### src/rtl/p_hardisc.sv
// Shared definitions for the hardisc core and its bus peripherals:
// timer register offsets, AHB-Lite encodings and the data-bus checksum.
package p_hardisc;

  // Machine timer register offsets (byte offsets inside the 32-byte window)
  localparam logic [4:0] TMR_MTIME_LO = 5'h00;
  localparam logic [4:0] TMR_MTIME_HI = 5'h04;
  localparam logic [4:0] TMR_CMP_LO   = 5'h08;
  localparam logic [4:0] TMR_CMP_HI   = 5'h0C;
  localparam logic [4:0] TMR_CTRL     = 5'h10;
  localparam logic [4:0] TMR_END      = 5'h14;

  // AHB-Lite transfer types
  localparam logic [1:0] HTRANS_IDLE   = 2'b00;
  localparam logic [1:0] HTRANS_BUSY   = 2'b01;
  localparam logic [1:0] HTRANS_NONSEQ = 2'b10;
  localparam logic [1:0] HTRANS_SEQ    = 2'b11;

  // AHB-Lite transfer sizes
  localparam logic [2:0] HSIZE_BYTE = 3'b000;
  localparam logic [2:0] HSIZE_HALF = 3'b001;
  localparam logic [2:0] HSIZE_WORD = 3'b010;

  // SECDED (39,32) check bits. Data bits occupy the Hamming positions 1..38
  // that are not powers of two (3,5,6,7,9,...). Check bit k is the parity of
  // every data bit whose position has bit k set; bit 6 is the overall parity
  // of data and the six Hamming bits.
  function automatic logic [6:0] secded_encode(input logic [31:0] data);
    logic [6:0] chk;
    int         j;
    chk = '0;
    j   = 0;
    for (int pos = 1; pos < 39; pos++) begin
      if ((pos & (pos - 1)) != 0) begin
        for (int k = 0; k < 6; k++) begin
          if (((pos >> k) & 1) == 1) chk[k] = chk[k] ^ data[j];
        end
        j = j + 1;
      end
    end
    chk[6] = (^data) ^ (^chk[5:0]);
    return chk;
  endfunction

endpackage

### src/rtl/ahb_timer.sv
// Machine timer on the AHB-Lite data bus: 64-bit mtime with prescaler,
// 64-bit mtimecmp, control register and the level timer interrupt.
// Valid/ready contract: a transfer is taken when hsel & htrans[1] & hready are
// high at a clock edge; legal transfers complete with zero wait states, illegal
// ones get the two-cycle ERROR response (hreadyout low then high, hresp high).
module ahb_timer
  import p_hardisc::*;
#(
  parameter int          PRESC_W   = 8,
  parameter logic [31:0] BASE_ADDR = 32'h0
) (
  input  logic        s_clk_i,
  input  logic        s_resetn_i,
  input  logic        s_hsel_i,
  input  logic [31:0] s_haddr_i,
  input  logic [1:0]  s_htrans_i,
  input  logic        s_hwrite_i,
  input  logic [2:0]  s_hsize_i,
  input  logic [31:0] s_hwdata_i,
  input  logic        s_hready_i,
  output logic [31:0] s_hrdata_o,
  output logic [6:0]  s_hrchecksum_o,
  output logic        s_hreadyout_o,
  output logic        s_hresp_o,
  output logic        s_int_mtip_o
);

  localparam logic [1:0] ST_IDLE = 2'd0;
  localparam logic [1:0] ST_ERR1 = 2'd1;
  localparam logic [1:0] ST_ERR2 = 2'd2;

  // Selection comes from hsel; the base address and upper address bits are not decoded.
  logic unused_bits;
  assign unused_bits = ^{BASE_ADDR, s_haddr_i[31:5], s_htrans_i[0]};

  logic [4:0]         addr_off;
  logic               accept;
  logic               addr_err;
  logic               dp_valid, dp_write, dp_err;
  logic [4:0]         dp_off;
  logic               wr_en;
  logic [1:0]         state, state_next;
  logic [63:0]        mtime, mtimecmp;
  logic               ctrl_en;
  logic [PRESC_W-1:0] ctrl_presc, pcnt;
  logic               tick;
  logic [31:0]        rd_val, ctrl_rd;

  assign addr_off = s_haddr_i[4:0];
  assign accept   = s_hsel_i & s_htrans_i[1] & s_hready_i;
  assign addr_err = (s_hsize_i != HSIZE_WORD) | (addr_off[1:0] != 2'b00) |
                    (addr_off >= TMR_END);
  assign wr_en    = dp_valid & dp_write & ~dp_err;
  assign tick     = ctrl_en & (pcnt == ctrl_presc);

  // Address-phase capture of the transfer attributes for the data phase
  always_ff @(posedge s_clk_i or negedge s_resetn_i) begin
    if (!s_resetn_i) begin
      dp_valid <= 1'b0;
      dp_write <= 1'b0;
      dp_off   <= '0;
      dp_err   <= 1'b0;
    end else begin
      dp_valid <= accept;
      if (accept) begin
        dp_write <= s_hwrite_i;
        dp_off   <= addr_off;
        dp_err   <= addr_err;
      end
    end
  end

  // Error-response state: IDLE for legal traffic, ERR1/ERR2 for the two error cycles
  always_comb begin
    state_next = state;
    case (state)
      ST_IDLE: if (accept && addr_err) state_next = ST_ERR1;
      ST_ERR1: state_next = ST_ERR2;
      ST_ERR2: state_next = (accept && addr_err) ? ST_ERR1 : ST_IDLE;
      default: state_next = ST_IDLE;
    endcase
  end

  // Error-response state register
  always_ff @(posedge s_clk_i or negedge s_resetn_i) begin
    if (!s_resetn_i) state <= ST_IDLE;
    else             state <= state_next;
  end

  assign s_hreadyout_o = (state != ST_ERR1);
  assign s_hresp_o     = (state != ST_IDLE);

  // Register read mux; values are the ones held before this edge's updates
  always_comb begin
    ctrl_rd                = '0;
    ctrl_rd[0]             = ctrl_en;
    ctrl_rd[8 +: PRESC_W]  = ctrl_presc;
    rd_val                 = '0;
    case (addr_off)
      TMR_MTIME_LO: rd_val = mtime[31:0];
      TMR_MTIME_HI: rd_val = mtime[63:32];
      TMR_CMP_LO:   rd_val = mtimecmp[31:0];
      TMR_CMP_HI:   rd_val = mtimecmp[63:32];
      TMR_CTRL:     rd_val = ctrl_rd;
      default:      rd_val = '0;
    endcase
  end

  // Read data and its checksum are captured at the accepting edge and held
  always_ff @(posedge s_clk_i or negedge s_resetn_i) begin
    if (!s_resetn_i) begin
      s_hrdata_o     <= '0;
      s_hrchecksum_o <= secded_encode(32'h0);
    end else if (accept && !s_hwrite_i && !addr_err) begin
      s_hrdata_o     <= rd_val;
      s_hrchecksum_o <= secded_encode(rd_val);
    end
  end

  // Control register and prescaler counter; a CTRL write restarts the prescale period
  always_ff @(posedge s_clk_i or negedge s_resetn_i) begin
    if (!s_resetn_i) begin
      ctrl_en    <= 1'b1;
      ctrl_presc <= '0;
      pcnt       <= '0;
    end else if (wr_en && dp_off == TMR_CTRL) begin
      ctrl_en    <= s_hwdata_i[0];
      ctrl_presc <= s_hwdata_i[8 +: PRESC_W];
      pcnt       <= '0;
    end else if (ctrl_en) begin
      pcnt <= tick ? '0 : pcnt + 1'b1;
    end
  end

  // mtime: a software write to either half wins over the increment in that cycle
  always_ff @(posedge s_clk_i or negedge s_resetn_i) begin
    if (!s_resetn_i)                               mtime <= '0;
    else if (wr_en && dp_off == TMR_MTIME_LO)      mtime <= {mtime[63:32], s_hwdata_i};
    else if (wr_en && dp_off == TMR_MTIME_HI)      mtime <= {s_hwdata_i, mtime[31:0]};
    else if (tick)                                 mtime <= mtime + 64'd1;
  end

  // mtimecmp halves are written independently
  always_ff @(posedge s_clk_i or negedge s_resetn_i) begin
    if (!s_resetn_i)                               mtimecmp <= '1;
    else if (wr_en && dp_off == TMR_CMP_LO)        mtimecmp[31:0]  <= s_hwdata_i;
    else if (wr_en && dp_off == TMR_CMP_HI)        mtimecmp[63:32] <= s_hwdata_i;
  end

  // Registered level interrupt from the unsigned 64-bit compare
  always_ff @(posedge s_clk_i or negedge s_resetn_i) begin
    if (!s_resetn_i) s_int_mtip_o <= 1'b0;
    else             s_int_mtip_o <= (mtime >= mtimecmp);
  end

endmodule
### config.mk
export PLATFORM = ihp-sg13g2
export DESIGN_NAME = ahb_timer
export DESIGN_NICKNAME = d
export VERILOG_FILES = /design/src/rtl/p_hardisc.sv /design/src/rtl/ahb_timer.sv
export SDC_FILE = /design/constraint.sdc
export NUM_CORES = 1
export LEC_CHECK = 0
export ABC_AREA = 0
export BUFFER_PORTS_ARGS = -buffer_cell sg13g2_buf_2
export CAP_MARGIN = 20
export CORE_UTILIZATION = 45
export CTS_CLUSTER_DIAMETER = 120
export CTS_CLUSTER_SIZE = 4
export DETAILED_ROUTE_END_ITERATION = 8
export REMOVE_ABC_BUFFERS = 1
export SYNTH_ARGS = -nofsm -noshare
export SYNTH_HDL_FRONTEND = slang
export SYNTH_SLANG_ARGS = --single-unit
### constraint.sdc
create_clock -name s_clk_i -period 2.7 [get_ports s_clk_i]
set_input_delay 0.54 -clock s_clk_i [delete_from_list [all_inputs] [get_ports s_clk_i]]
set_output_delay 0.54 -clock s_clk_i [all_outputs]
set_load 0.005 [all_outputs]
== Word-level counts from Yosys, hierarchy flattened ==
Cells that the tools add are included.

* Register bits after elaboration: 195
* Word-level logic and storage cells: 162

* Add/subtract/negate cells: 2
* Order comparisons: 2
* Eq/ne operators: 15
* Mux-type cells: 10
* Bitwise operators: 95
* Reduce and logical (&&, ||, !) cells: 23

{| class="wikitable"
|+ Operators by type and width
! operator !! number
|-
| $pmux W32 S5 || 1
|-
| $mux W64 || 2
|-
| $xor A1 B1 Y1 || 85
|-
| $add A64 B1 Y64 const B || 1
|-
| $ge A64 B64 Y1 || 1
|-
| $mux W32 || 1
|-
| $reduce_xor A32 Y1 || 1
|-
| $mux W8 || 3
|-
| $eq A5 B4 Y1 const B || 4
|-
| $eq A5 B3 Y1 const B || 2
|-
| $eq A5 B5 Y1 const B || 2
|-
| $logic_not A5 Y1 || 2
|-
| $reduce_bool A2 Y1 || 5
|-
| $add A8 B1 Y8 const B || 1
|-
| $eq A8 B8 Y1 || 1
|-
| $logic_and A1 B1 Y1 || 8
|-
| $pmux W2 S3 || 1
|-
| $reduce_and A2 Y1 || 3
|-
| $reduce_xor A6 Y1 || 1
|-
| $and A1 B1 Y1 || 5
|-
| $ge A5 B5 Y1 const B || 1
|-
| $ne A2 B2 Y1 const B || 2
|-
| $ne A3 B2 Y1 const B || 1
|-
| $not A1 Y1 || 3
|-
| 8 further kinds || 10
|}

== Logic depth before layout (Yosys ltp) ==
Gate-level depths: netlist of the first run.

* Word-level depth: 21
* Mapped depth: 18
* Depth with buffers taken out: 12

== Worst setup path before layout of the first run ==
No wires, ideal clock.

* Path kind: input port to flip-flop
* Start: input port s_haddr_i[4]
* End: register s_hrchecksum_o[6]
* Arrival: 2.269 ns
* Slack: 0.305 ns
* Stages on the path: 15
* Path buffers: 4
* Cell sequence: buf_2 -> nor3_1 -> and2_1 -> buf_2 -> buf_4 -> buf_4 -> a22oi_1 -> xor2_1 -> xor2_1 -> xnor2_1 -> xnor2_1 -> xnor2_1 -> xnor2_1 -> xnor2_1 -> o21ai_1

* Cells in the longest elaborated chain, start to end: 21
* Elaborated cells on any way between the ends: 97

{| class="wikitable"
|+ Ends and longest elaborated chain
! item !! line !! text
|-
| start: declaration || ahb_timer.sv:15 || <nowiki>input logic [31:0] s_haddr_i,</nowiki>
|-
| $eq A5 B5 Y1 (tied with other cells) || ahb_timer.sv:99 || <nowiki>case (addr_off)</nowiki>
|-
| $pmux W32 S5 || ahb_timer.sv:99 ||
|-
| $xor A1 B1 Y1 (17 in a row) || p_hardisc.sv:36 || <nowiki>if (((pos >> k) & 1) == 1) chk[k] = chk[k] ^ data[j];</nowiki>
|-
| $reduce_xor A6 Y1 || p_hardisc.sv:41 || <nowiki>chk[6] = (^data) ^ (^chk[5:0]);</nowiki>
|-
| $xor A1 B1 Y1 || p_hardisc.sv:41 ||
|-
| end signal: assignment || ahb_timer.sv:113 || <nowiki>s_hrchecksum_o <= secded_encode(32'h0);</nowiki>
|-
| end signal: assignment || ahb_timer.sv:116 || <nowiki>s_hrchecksum_o <= secded_encode(rd_val);</nowiki>
|-
| end: declaration || ahb_timer.sv:22 || <nowiki>output logic [6:0] s_hrchecksum_o,</nowiki>
|}

Parallel ways exist; a longest one is shown, timed or not.
A chain may end at the register's enable or synchronous reset.

== Worst setup path after layout of the first run ==
* Start: register mtime[1]
* End: register mtime[57]

* Cells in the longest elaborated chain, start to end: 3

{| class="wikitable"
|+ Ends and longest elaborated chain
! item !! line !! text
|-
| start: declaration || ahb_timer.sv:43 || <nowiki>logic [63:0] mtime, mtimecmp;</nowiki>
|-
| start signal: assignment || ahb_timer.sv:138 || <nowiki>else if (wr_en && dp_off == TMR_MTIME_LO) mtime <= {mtime[63:32], s_hwdata_i};</nowiki>
|-
| start signal: assignment || ahb_timer.sv:139 || <nowiki>else if (wr_en && dp_off == TMR_MTIME_HI) mtime <= {s_hwdata_i, mtime[31:0]};</nowiki>
|-
| start signal: assignment || ahb_timer.sv:140 || <nowiki>else if (tick) mtime <= mtime + 64'd1;</nowiki>
|-
| $add A64 B1 Y64 || ahb_timer.sv:140 ||
|-
| $mux W64 || ahb_timer.sv:140 ||
|-
| $mux W64 || ahb_timer.sv:139 ||
|}

No other way between the ends. The select of a mux whose other input is x is not followed.

==> results of run 1 <==
==> layout make-up <==
class / count / area (sq um)
multi-input combinational: 1022 / 10190
fill: 2631 / 22000
timing repair buffer: 254 / 2107
clock inverter: 3 / 16.33
inverter: 47 / 255.8
sequential: 195 / 9553
clock buffer: 49 / 1504
==> metrics by stage <==
stage | worst slack, ns | hold slack [ns] | util (%)
2_1_floorplan | -0.9041 | 0.2344 | -
5_1_grt | 0.1122 | 0.2427 | 51.78
4_1_cts | 0.3016 | 0.2565 | 51.78
6_report | 0.2418 | 0.2543 | 51.78
3_3_place_gp | 0.05071 | 0.2432 | 48.45
3_5_place_dp | 0.03071 | 0.2496 | 48.45
==> cell usage after synthesis <==
master    count
a22oi_1      50
buf_1       102
a21oi_1      91
nor2b_1      14
or4_1         4
xnor2_1      85
buf_8         3
and4_1        4
nor2b_2       1
and3_1        4
o21ai_1     187
buf_2        18
nor3_1       46
and2_1       36
nand3_1      38
or2_1        17
mux2_1       38
nand4_1      17
nor2_1      115
nor4_1        9
inv_1        47
a21o_1       12
xor2_1       46
nand3b_1      4
nor2_2        2
nand2_1     162
dfrbpq_1    195
buf_4         5
or3_1         2
a221oi_1     17
nand2b_1     21
==> cell families after synthesis <==
| group | after synthesis |
|---|---|
| AOI/OAI and AO/OA | 357 |
| xor gates and xnor gates | 131 |
| buffers and inverters | 175 |
| DFF | 195 |
| muxes | 38 |
| and+or+nand+nor | 496 |
==> registers in the layout, indices dropped and copies added, names as in the netlist <==
| name | cells |
|---|---|
| dp_off | 5 |
| state | 2 |
| mtimecmp | 64 |
| ctrl_presc | 8 |
| s_int_mtip_o | 1 |
| mtime | 64 |
| pcnt | 8 |
| ctrl_en | 1 |
| dp_valid | 1 |
| s_hrdata_o | 32 |
| s_hrchecksum_o | 7 |
| dp_err | 1 |
| dp_write | 1 |
==> cells in the final DEF (no fill, tap or decap) <==
| master | netlist | layout |
|---|---|---|
| dfrbpq_1 | 195 | 195 |
| o21ai_1 | 187 | 187 |
| nand2_1 | 162 | 162 |
| buf_1 | 102 | 148 |
| nor2_1 | 115 | 115 |
| buf_2 | 18 | 98 |
| a21oi_1 | 91 | 91 |
| xnor2_1 | 85 | 85 |
| inv_1 | 47 | 50 |
| a22oi_1 | 50 | 50 |
| xor2_1 | 46 | 46 |
| nor3_1 | 46 | 46 |
| nand3_1 | 38 | 38 |
| mux2_1 | 38 | 38 |
| and2_1 | 36 | 36 |
| buf_8 | 3 | 36 |
| nand2b_1 | 21 | 21 |
| or2_1 | 17 | 17 |
| a221oi_1 | 17 | 17 |
| nand4_1 | 17 | 17 |
| buf_16 | 0 | 16 |
| nor2b_1 | 14 | 14 |
| a21o_1 | 12 | 12 |
| nor4_1 | 9 | 9 |
| buf_4 | 5 | 5 |
| and4_1 | 4 | 4 |
| nand3b_1 | 4 | 4 |
| or4_1 | 4 | 4 |
| and3_1 | 4 | 4 |
| or3_1 | 2 | 2 |
| nor2_2 | 2 | 2 |
| nor2b_2 | 1 | 1 |
==> worst reg2reg max path, stage delays in order (launching register included) <==
cell,delay (ns)
dfrbpq_1,0.24
and3_1,0.20
nand4_1,0.17
or2_1,0.17
or4_1,0.29
nor2_2,0.12
nand4_1,0.21
buf_1,0.15
or2_1,0.22
or2_1,0.23
nor3_1,0.15
xnor2_1,0.13
o21ai_1,0.07
==> power by group through the flow <==
stage	Sequential, W	Clock [W]	Combinational (W)
6_report	0.00431	0.00267	0.000796
5_1_grt	0.00434	0.00282	0.000882
4_1_cts	0.00431	0.00268	0.000789
3_5_place_dp	0.00434	0	0.000784
3_3_place_gp	0.00433	0	0.000769
2_1_floorplan	0.00426	0	0.000517
==> worst max-delay path by stage <==
stage	end	cells after the start	slack (ns)	start
2_1_floorplan	s_hrchecksum_o[6]	11	-0.90	s_haddr_i[4]
3_3_place_gp	s_hrchecksum_o[6]	14	0.05	s_haddr_i[0]
3_5_place_dp	s_hrchecksum_o[6]	14	0.03	s_haddr_i[0]
4_1_cts	mtime[57]	12	0.30	mtime[1]
5_1_grt	mtime[57]	12	0.11	mtime[1]
6_report	mtime[57]	12	0.24	mtime[1]
==> layer usage <==
layer   part of all wire (%)  wire length (um)  track usage, %  up-vias
Metal2                    48             22780           23.03     4727
Metal5                  0.13                64               0        -
Metal3                    48             22920           17.09      272
Metal4                   4.0              1902          0.2816       10
Metal1                     -                 -               -     5243
==> flow_metrics.py, run 1 <==
metrics = {
    "setup_path": {
        "critPathMaxStageDelay_ns": 0.28,
        "cp_num_buf_inv": 1,
        "critPathSlowestCell": "or4_1",
        "r2r-start": "mtime[1]",
        "regToRegSetupSlack_ns": 0.24,
        "cp_max_fo": 7,
        "r2r_end": "mtime[57]",
        "crit_chain": "and3_1 > nand4_1 > or2_1 > or4_1 > nor2_2 > nand4_1 > buf_1 > or2_1 > or2_1 > nor3_1 > xnor2_1 > o21ai_1",
        "critical_path_class": "flip-flop to flip-flop",
        "cpMostUsedCell": "or2_1",
        "cp.required_ns": 2.95,
        "arrival_ns": 2.71,
        "reg2reg_depth": 12,
        "crit_path_end_kind": "flip-flop",
        "cpLargestDelayFamily": "simple AND/OR/NAND/NOR gates",
        "start_kind": "flip-flop",
    },
    "finish": {
        "syn2layout_area_growth_pct": 12.26,
        "layout-drive-gt1-share_pct": 10.06,
        "nets": 1643,
        "finalNonFillerCells": 1570,
        "diodes": 0,
        "postLayoutCellArea_sq_um": 23620,
    },
    "routing": {
        "drtAntennaViolNets": 0,
        "wl_um": 47670,
        "wire_per_inst_um": 30.36,
        "drtIter0Drc": 562,
        "first_pass_iters": 5,
        "via_per_inst": 6.530,
        "drc_errors": 0,
        "num_vias": 10250,
    },
    "sta": {
        "fmax_mhz": 406.8,
        "slew_viol_final": 0,
        "hold_violations": 0,
        "tns_ns": 0,
        "worstMarginPinSlew_ns": 0.5635,
        "fin_crit_sh_pct": 91.05,
        "setup_violations": 0,
        "finClkSkew_ns": 0.02320,
        "slew_headroom_pct": 77.53,
        "rsz0062_at_grt": "false",
        "period_needed_ns": 2.458,
        "drv_fanout": 1,
    },
    "clock_network": {
        "clockBufferDepth": 3,
        "cts_tree": "done",
        "cts_buffers": 49,
        "cts_max_level": 5,
        "cts_hold_buf": 0,
        "cts_root_buf": "buf_8",
        "insertion_delay_ns": 0.39,
        "cts_sinks": 195,
        "clk_pin_slew_worst_paths_ns": 0.03,
        "cts-resized-gates": 0,
        "cts_setup_buffers": 0,
    },
    "worst_hold_path": {
        "hp-class": "flip-flop to flip-flop",
        "worstHoldPathCells": 1,
        "holdPathEnd": "state[1]",
        "hp-start": "state[1]",
    },
    "logic_synthesis": {
        "yosysWarnings": 1,
        "synth_comb_area_leader": "simple AND/OR/NAND/NOR gates",
        "yosysUniqueCellTypes": 31,
        "yosys.area.top_type": "dfrbpq_1",
        "ys_ff_latch": 195,
        "yosys.area_share.simple_pct": 19.63,
        "synth.area.top_cells": "dfrbpq_1, o21ai_1, xnor2_1",
        "netlist_instances": 1392,
        "synth_compound_area_share_pct": 16.46,
        "postSynthAreaPerCell_sq_um": 15.12,
        "yosysSeqAreaShare_pct": 45.40,
        "synthMuxAreaShare_pct": 3.277,
        "synthXorXnorAreaFrac_pct": 9.037,
        "synth_area_sq_um": 21040,
        "yosysTopAreaCellShare_pct": 45.40,
    },
    "floorplanning": {
        "die_y_um": 251.2,
        "coreArea_sq_um": 45620,
        "rows": 56,
        "die-area_sq_um": 63120,
        "start_util_pct": 46.13,
        "die_w_um": 251.2,
        "num_tap_cells": 0,
        "io_pins": 116,
    },
    "power_and_ir_drop": {
        "p_int_w": 0.006200,
        "p_sw_share_pct": 20.32,
        "finalPower_w": 0.007784,
        "switchingPower_w": 0.001582,
        "power_leakage_nw": 1508,
        "ir_drop_uv": 6298,
        "seq_power_share_pct": 55.4,
        "p_per_area_nw_per_um2": 329.5,
        "power_frac_clock_pct": 34.3,
        "p_comb_share_pct": 10.2,
    },
    "run_status": {
        "failed_checks": "max-fanout violations",
        "status": "finished with violations",
    },
    "global_routing": {
        "grt_max_degree": 17,
        "grt_pass1_vias": 10350,
        "overflow": 0,
        "grt_use_total_pct": 9.965,
        "antenna_found_initial": 0,
        "grt_first_pass_wirelength_um": 72340,
    },
    "placement": {
        "place_inst": 1518,
        "place_congestion": 0.4650,
        "numPortBuffers": 87,
        "placed_area_sq_um": 22100,
        "dp_hpwl_um": 37420,
    },
    "job": {
        "drv_cap": 0,
    },
}
(Power assumes the default switching activity.)
==> inputs of run 2 (changes only) <==
GPL_TIMING_DRIVEN = 0   (was default)
==> flow_metrics.py, run 2 (synthesized netlist as in run 1, its figures left out) <==
metrics = {
    "sta": {
        "fin_hold_ws_ns": 0.2520,
        "slew_viol_final": 0,
        "worstMarginPinSlew_ns": 0.4566,
        "fin_crit_sh_pct": 96.80,
        "setup_violations": 0,
        "finClkSkew_ns": 0.007120,
        "slew_headroom_pct": 81.79,
        "tns_ns": 0,
        "rsz0062_at_grt": "false",
        "hold_violations": 0,
        "drv_fanout": 1,
        "period_needed_ns": 2.614,
        "fmax_mhz": 382.6,
    },
    "global_routing": {
        "grt_max_degree": 17,
        "grt_pass1_vias": 10400,
        "antenna_found_initial": 0,
        "busiest_layer": "Metal2",
        "grt_use_total_pct": 10.71,
        "grt_first_pass_wirelength_um": 76690,
        "metal2_usage_pct": 24.60,
        "gr-usage-metal3_pct": 18.18,
        "overflow": 0,
        "gr-usage-metal4_pct": 0.3090,
    },
    "job": {
        "drv_cap": 0,
    },
    "clock_network": {
        "clk_pin_slew_worst_paths_ns": 0.03,
        "clockBufferDepth": 3,
        "insertion_delay_ns": 0.38,
        "cts_sinks": 195,
        "cts_root_buf": "buf_8",
        "cts_max_level": 5,
        "cts_hold_buf": 0,
        "cts_tree": "done",
        "cts_buffers": 49,
    },
    "finish": {
        "syn2layout_area_growth_pct": 11.93,
        "num-fill-cells": 2620,
        "diodes": 0,
        "nets": 1632,
        "largestRegisters": "mtime x64, mtimecmp x64, s_hrdata_o x32",
        "layout-drive-gt1-share_pct": 10.33,
        "final_cell_mix": "dfrbpq_1, o21ai_1, nand2_1",
        "final_common_cell": "dfrbpq_1",
        "postLayoutCellArea_sq_um": 23550,
        "fin_util_pct": 51.63,
    },
    "power_and_ir_drop": {
        "ir_drop_uv": 10460,
        "finalPower_w": 0.007791,
        "power_leakage_nw": 1516,
        "p_per_area_nw_per_um2": 330.8,
    },
    "setup_path": {
        "cp_max_fo": 8,
        "start_kind": "primary input",
        "crit_path_end_kind": "flip-flop",
        "arrival_ns": 2.86,
        "reg2reg_depth": 12,
        "critical_path_class": "primary input to flip-flop",
        "r2r-start": "mtime[0]",
        "critPathMaxStageDelay_ns": 0.18,
        "cp.required_ns": 2.95,
        "cpMostUsedCell": "xnor2_1",
        "crit_chain": "buf_2 > buf_4 > buf_1 > inv_2 > buf_8 > buf_2 > a21oi_1 > a22oi_1 > buf_2 > xnor2_1 > xnor2_1 > xnor2_1 > xor2_1 > xnor2_1 > xnor2_1 > xnor2_1 > xnor2_1 > o21ai_1",
        "critPathSlowestCell": "xor2_1",
        "cp-startpoint": "s_haddr_i[2]",
    },
    "worst_hold_path": {
        "hp-class": "flip-flop to flip-flop",
        "hp-start": "state[1]",
        "worstHoldPathCells": 1,
    },
    "routing": {
        "drc_errors": 0,
        "drtAntennaViolNets": 0,
        "via_per_inst": 6.777,
        "wire_per_inst_um": 33.10,
        "first_pass_iters": 4,
        "drtIter0Drc": 613,
        "wl_um": 51600,
        "num_vias": 10570,
    },
    "placement": {
        "dp_hpwl_um": 39690,
        "numPortBuffers": 87,
        "place_congestion": 0.4594,
        "placed_area_sq_um": 21710,
    },
    "floorplanning": {
        "rows": 56,
        "die_w_um": 251.2,
        "die-area_sq_um": 63120,
        "io_pins": 116,
        "start_util_pct": 46.13,
        "die_y_um": 251.2,
        "num_tap_cells": 0,
        "coreArea_sq_um": 45620,
    },
    "run_status": {
        "status": "finished with violations",
        "failed_checks": "max-fanout violations",
    },
}
## run 2: area by class of cell
cell class	instances	area (sq um)	area share, %
multi-input combinational	1022	10200	43.31
sequential	195	9553	40.56
timing repair buffer	243	2021	8.581
clock buffer	49	1504	6.386
inverter	47	257.6	1.094
clock inverter	3	16.33	0.06933
## run 2: final timing paths
check | to | slack, ns
setup / recovery | s_hrchecksum_o[6] | 0.09
hold / removal | state[1] | 0.25
setup reg to reg | mtime[47] | 0.19
hold reg to reg | state[1] | 0.25
max in group asynchronous | s_hrdata_o[22] | 1.08
min in group asynchronous | mtimecmp[7] | 0.73
## run 2: per-layer routing
metal   wire length, um  vias to the layer above
Metal3            24600                      348
Metal5              430                        -
Metal1                -                     5219
Metal4             2263                       15
Metal2            24310                     4984
## run 2: timing repair
item	CTS	global route
setup endpoints to repair	8	5
resized for setup	8	3
pin swaps	8	5
setup buffers	20	10
## run 2: worst max-delay path, delay by kind of cell
family / cells / cell delay (ns)
AO/OA/AOI/OAI: 3 / 0.24
XOR/XNOR: 8 / 1.12
buffers and inverters: 7 / 0.96
## run 2: metrics by stage
step | setup slack, ns | cells
global placement | -3.439 | 1351
CTS | 0.04316 | 1549
global route | 0.009247 | 1559
detailed placement | -1.042 | 1478
finish | 0.08638 | 1559
floorplan | -0.9041 | 1264
## run 2: report_power, final
part	switching, W	total [W]	internal (W)
Sequential	0.000244	0.00431	0.00406
Clock	0.000928	0.00269	0.00176
Combinational	0.000428	0.000792	0.000363
==> inputs of run 3 (changes only) <==
CORE_ASPECT_RATIO = 1.75   (was default)
==> flow_metrics.py, run 3 (synthesized netlist as in run 1, its figures left out) <==
metrics = {
    "run_status": {
        "status": "finished with violations",
        "failed_checks": "max-fanout violations",
    },
    "finish": {
        "largestRegisters": "mtime x64, mtimecmp x64, s_hrdata_o x32",
        "fin_util_pct": 52.51,
        "postLayoutCellArea_sq_um": 24290,
        "diodes": 0,
        "final_common_cell": "dfrbpq_1",
        "num-fill-cells": 2639,
        "nets": 1636,
        "final_cell_mix": "dfrbpq_1, o21ai_1, nand2_1",
        "syn2layout_area_growth_pct": 15.45,
        "layout-drive-gt1-share_pct": 10.62,
    },
    "global_routing": {
        "grt_max_degree": 17,
        "grt_use_total_pct": 10.88,
        "grt_pass1_vias": 10470,
        "grt_first_pass_wirelength_um": 77370,
        "antenna_found_initial": 0,
        "overflow": 0,
    },
    "sta": {
        "finClkSkew_ns": 0.01219,
        "drv_fanout": 1,
        "rsz0062_at_grt": "true",
        "worstMarginPinSlew_ns": 0.5285,
        "slew_viol_final": 0,
        "slew_headroom_pct": 78.92,
        "fmax_mhz": 384.8,
        "hold_violations": 0,
        "fin_crit_sh_pct": 96.24,
        "period_needed_ns": 2.598,
        "setup_violations": 0,
    },
    "floorplanning": {
        "die_w_um": 198.5,
        "coreArea_sq_um": 46270,
        "rows": 75,
        "die_y_um": 321.1,
        "io_pins": 116,
        "num_tap_cells": 0,
        "die-area_sq_um": 63720,
        "start_util_pct": 45.48,
    },
    "setup_path": {
        "regToRegSetupSlack_ns": 0.20,
        "crit_chain": "buf_2 > buf_4 > buf_4 > inv_2 > buf_4 > nand3_1 > buf_2 > buf_1 > nor2_1 > a221oi_1 > xor2_1 > xnor2_1 > xnor2_1 > xnor2_1 > xnor2_1 > xnor2_1 > xnor2_1 > o21ai_1",
        "start_kind": "primary input",
        "reg2reg_depth": 13,
        "cp_max_fo": 8,
        "critPathMaxStageDelay_ns": 0.18,
        "crit_path_end_kind": "flip-flop",
        "cp.required_ns": 2.86,
        "r2r-start": "mtime[0]",
        "r2r_end": "mtime[47]",
        "critical_path_class": "primary input to flip-flop",
        "cpMostUsedCell": "xnor2_1",
        "arrival_ns": 2.76,
        "critPathSlowestCell": "xor2_1",
    },
    "routing": {
        "wl_um": 52110,
        "drtAntennaViolNets": 0,
        "drc_errors": 0,
        "num_vias": 10920,
        "wire_per_inst_um": 33.34,
        "first_pass_iters": 5,
        "drtIter0Drc": 954,
        "via_per_inst": 6.988,
    },
    "clock_network": {
        "clk_pin_slew_worst_paths_ns": 0.02,
        "insertion_delay_ns": 0.30,
        "clockBufferDepth": 3,
        "cts_sinks": 195,
        "cts_tree": "done",
        "cts_hold_buf": 0,
        "cts_root_buf": "buf_16",
        "cts_max_level": 5,
        "cts_buffers": 49,
    },
    "power_and_ir_drop": {
        "power_leakage_nw": 1526,
        "ir_drop_uv": 8594,
        "p_per_area_nw_per_um2": 362.7,
    },
    "worst_hold_path": {
        "holdPathEnd": "state[1]",
        "worstHoldPathCells": 1,
        "hp-class": "flip-flop to flip-flop",
        "hp-start": "state[1]",
    },
    "placement": {
        "numPortBuffers": 87,
        "dp_hpwl_um": 41070,
        "place_congestion": 0.4873,
        "placed_area_sq_um": 21720,
    },
    "job": {
        "drv_cap": 0,
    },
}
## run 3: changes by cell type in the layout (fill, tap and decap cells not counted), sizes merged
cell	delta
buf	+4
## run 3: what timing repair did
item | CTS | global route
resized for setup | 14 | 18
setup buffers | 20 | 13
endpoints found under the setup margin | 8 | 19
pin swaps | 11 | 12
## run 3: worst max-delay path by stage
stage	from	endpoint	slack (ns)	cells after the start
floorplan	s_haddr_i[4]	s_hrchecksum_o[6]	-0.90	11
global placement	s_haddr_i[4]	s_hrchecksum_o[6]	-3.39	12
finish	s_haddr_i[2]	s_hrchecksum_o[6]	0.10	18
detailed placement	s_haddr_i[2]	s_hrchecksum_o[6]	-1.21	17
CTS	s_haddr_i[2]	s_hrchecksum_o[6]	-0.03	16
global route	s_haddr_i[4]	s_hrchecksum_o[6]	-0.03	18
## run 3: layer usage
layer,global-route usage (%),vias to the layer above,routed length [um]
Metal2,29.01,5209,27430
Metal3,14.55,473,19800
Metal1,-,5235,-
Metal5,0,-,66
Metal4,1.587,5,4815
## run 3: report_power, final
group / switching, W / internal [W]
combinational: 0.000450 / 0.000367
clock: 0.00105 / 0.00263
sequential: 0.000239 / 0.00407
## run 3: area by class of cell
cell class | instances | area [sq um] | area share [%]
Clock inverter | 3 | 16.33 | 0.06721
Multi-Input combinational cell | 1022 | 10230 | 42.10
Timing Repair Buffer | 247 | 2018 | 8.305
Sequential cell | 195 | 9553 | 39.32
Inverter | 47 | 257.6 | 1.060
Clock buffer | 49 | 2223 | 9.149
## run 3: worst max-delay path: cells and delay by family
family / cells / cell delay (ns)
XOR/XNOR: 7 / 1.05
AO/OA/AOI/OAI: 2 / 0.22
buffers and inverters: 7 / 0.84
AND/OR/NAND/NOR: 2 / 0.11
## run 3: stage by stage
stage               hold slack [ns]  std cells  power, W  setup WS, ns  TNS [ns]
floorplan                    0.2344       1264  0.004780       -0.9041    -9.289
global placement             0.2481       1351  0.005089        -3.392   -211.63
detailed placement           0.2548       1480  0.005118        -1.215    -5.166
CTS                          0.2633       1550  0.008809      -0.03415  -0.03415
global route                 0.2774       1563  0.009064      -0.02808  -0.02808
finish                       0.2584       1563  0.008812        0.1015         0
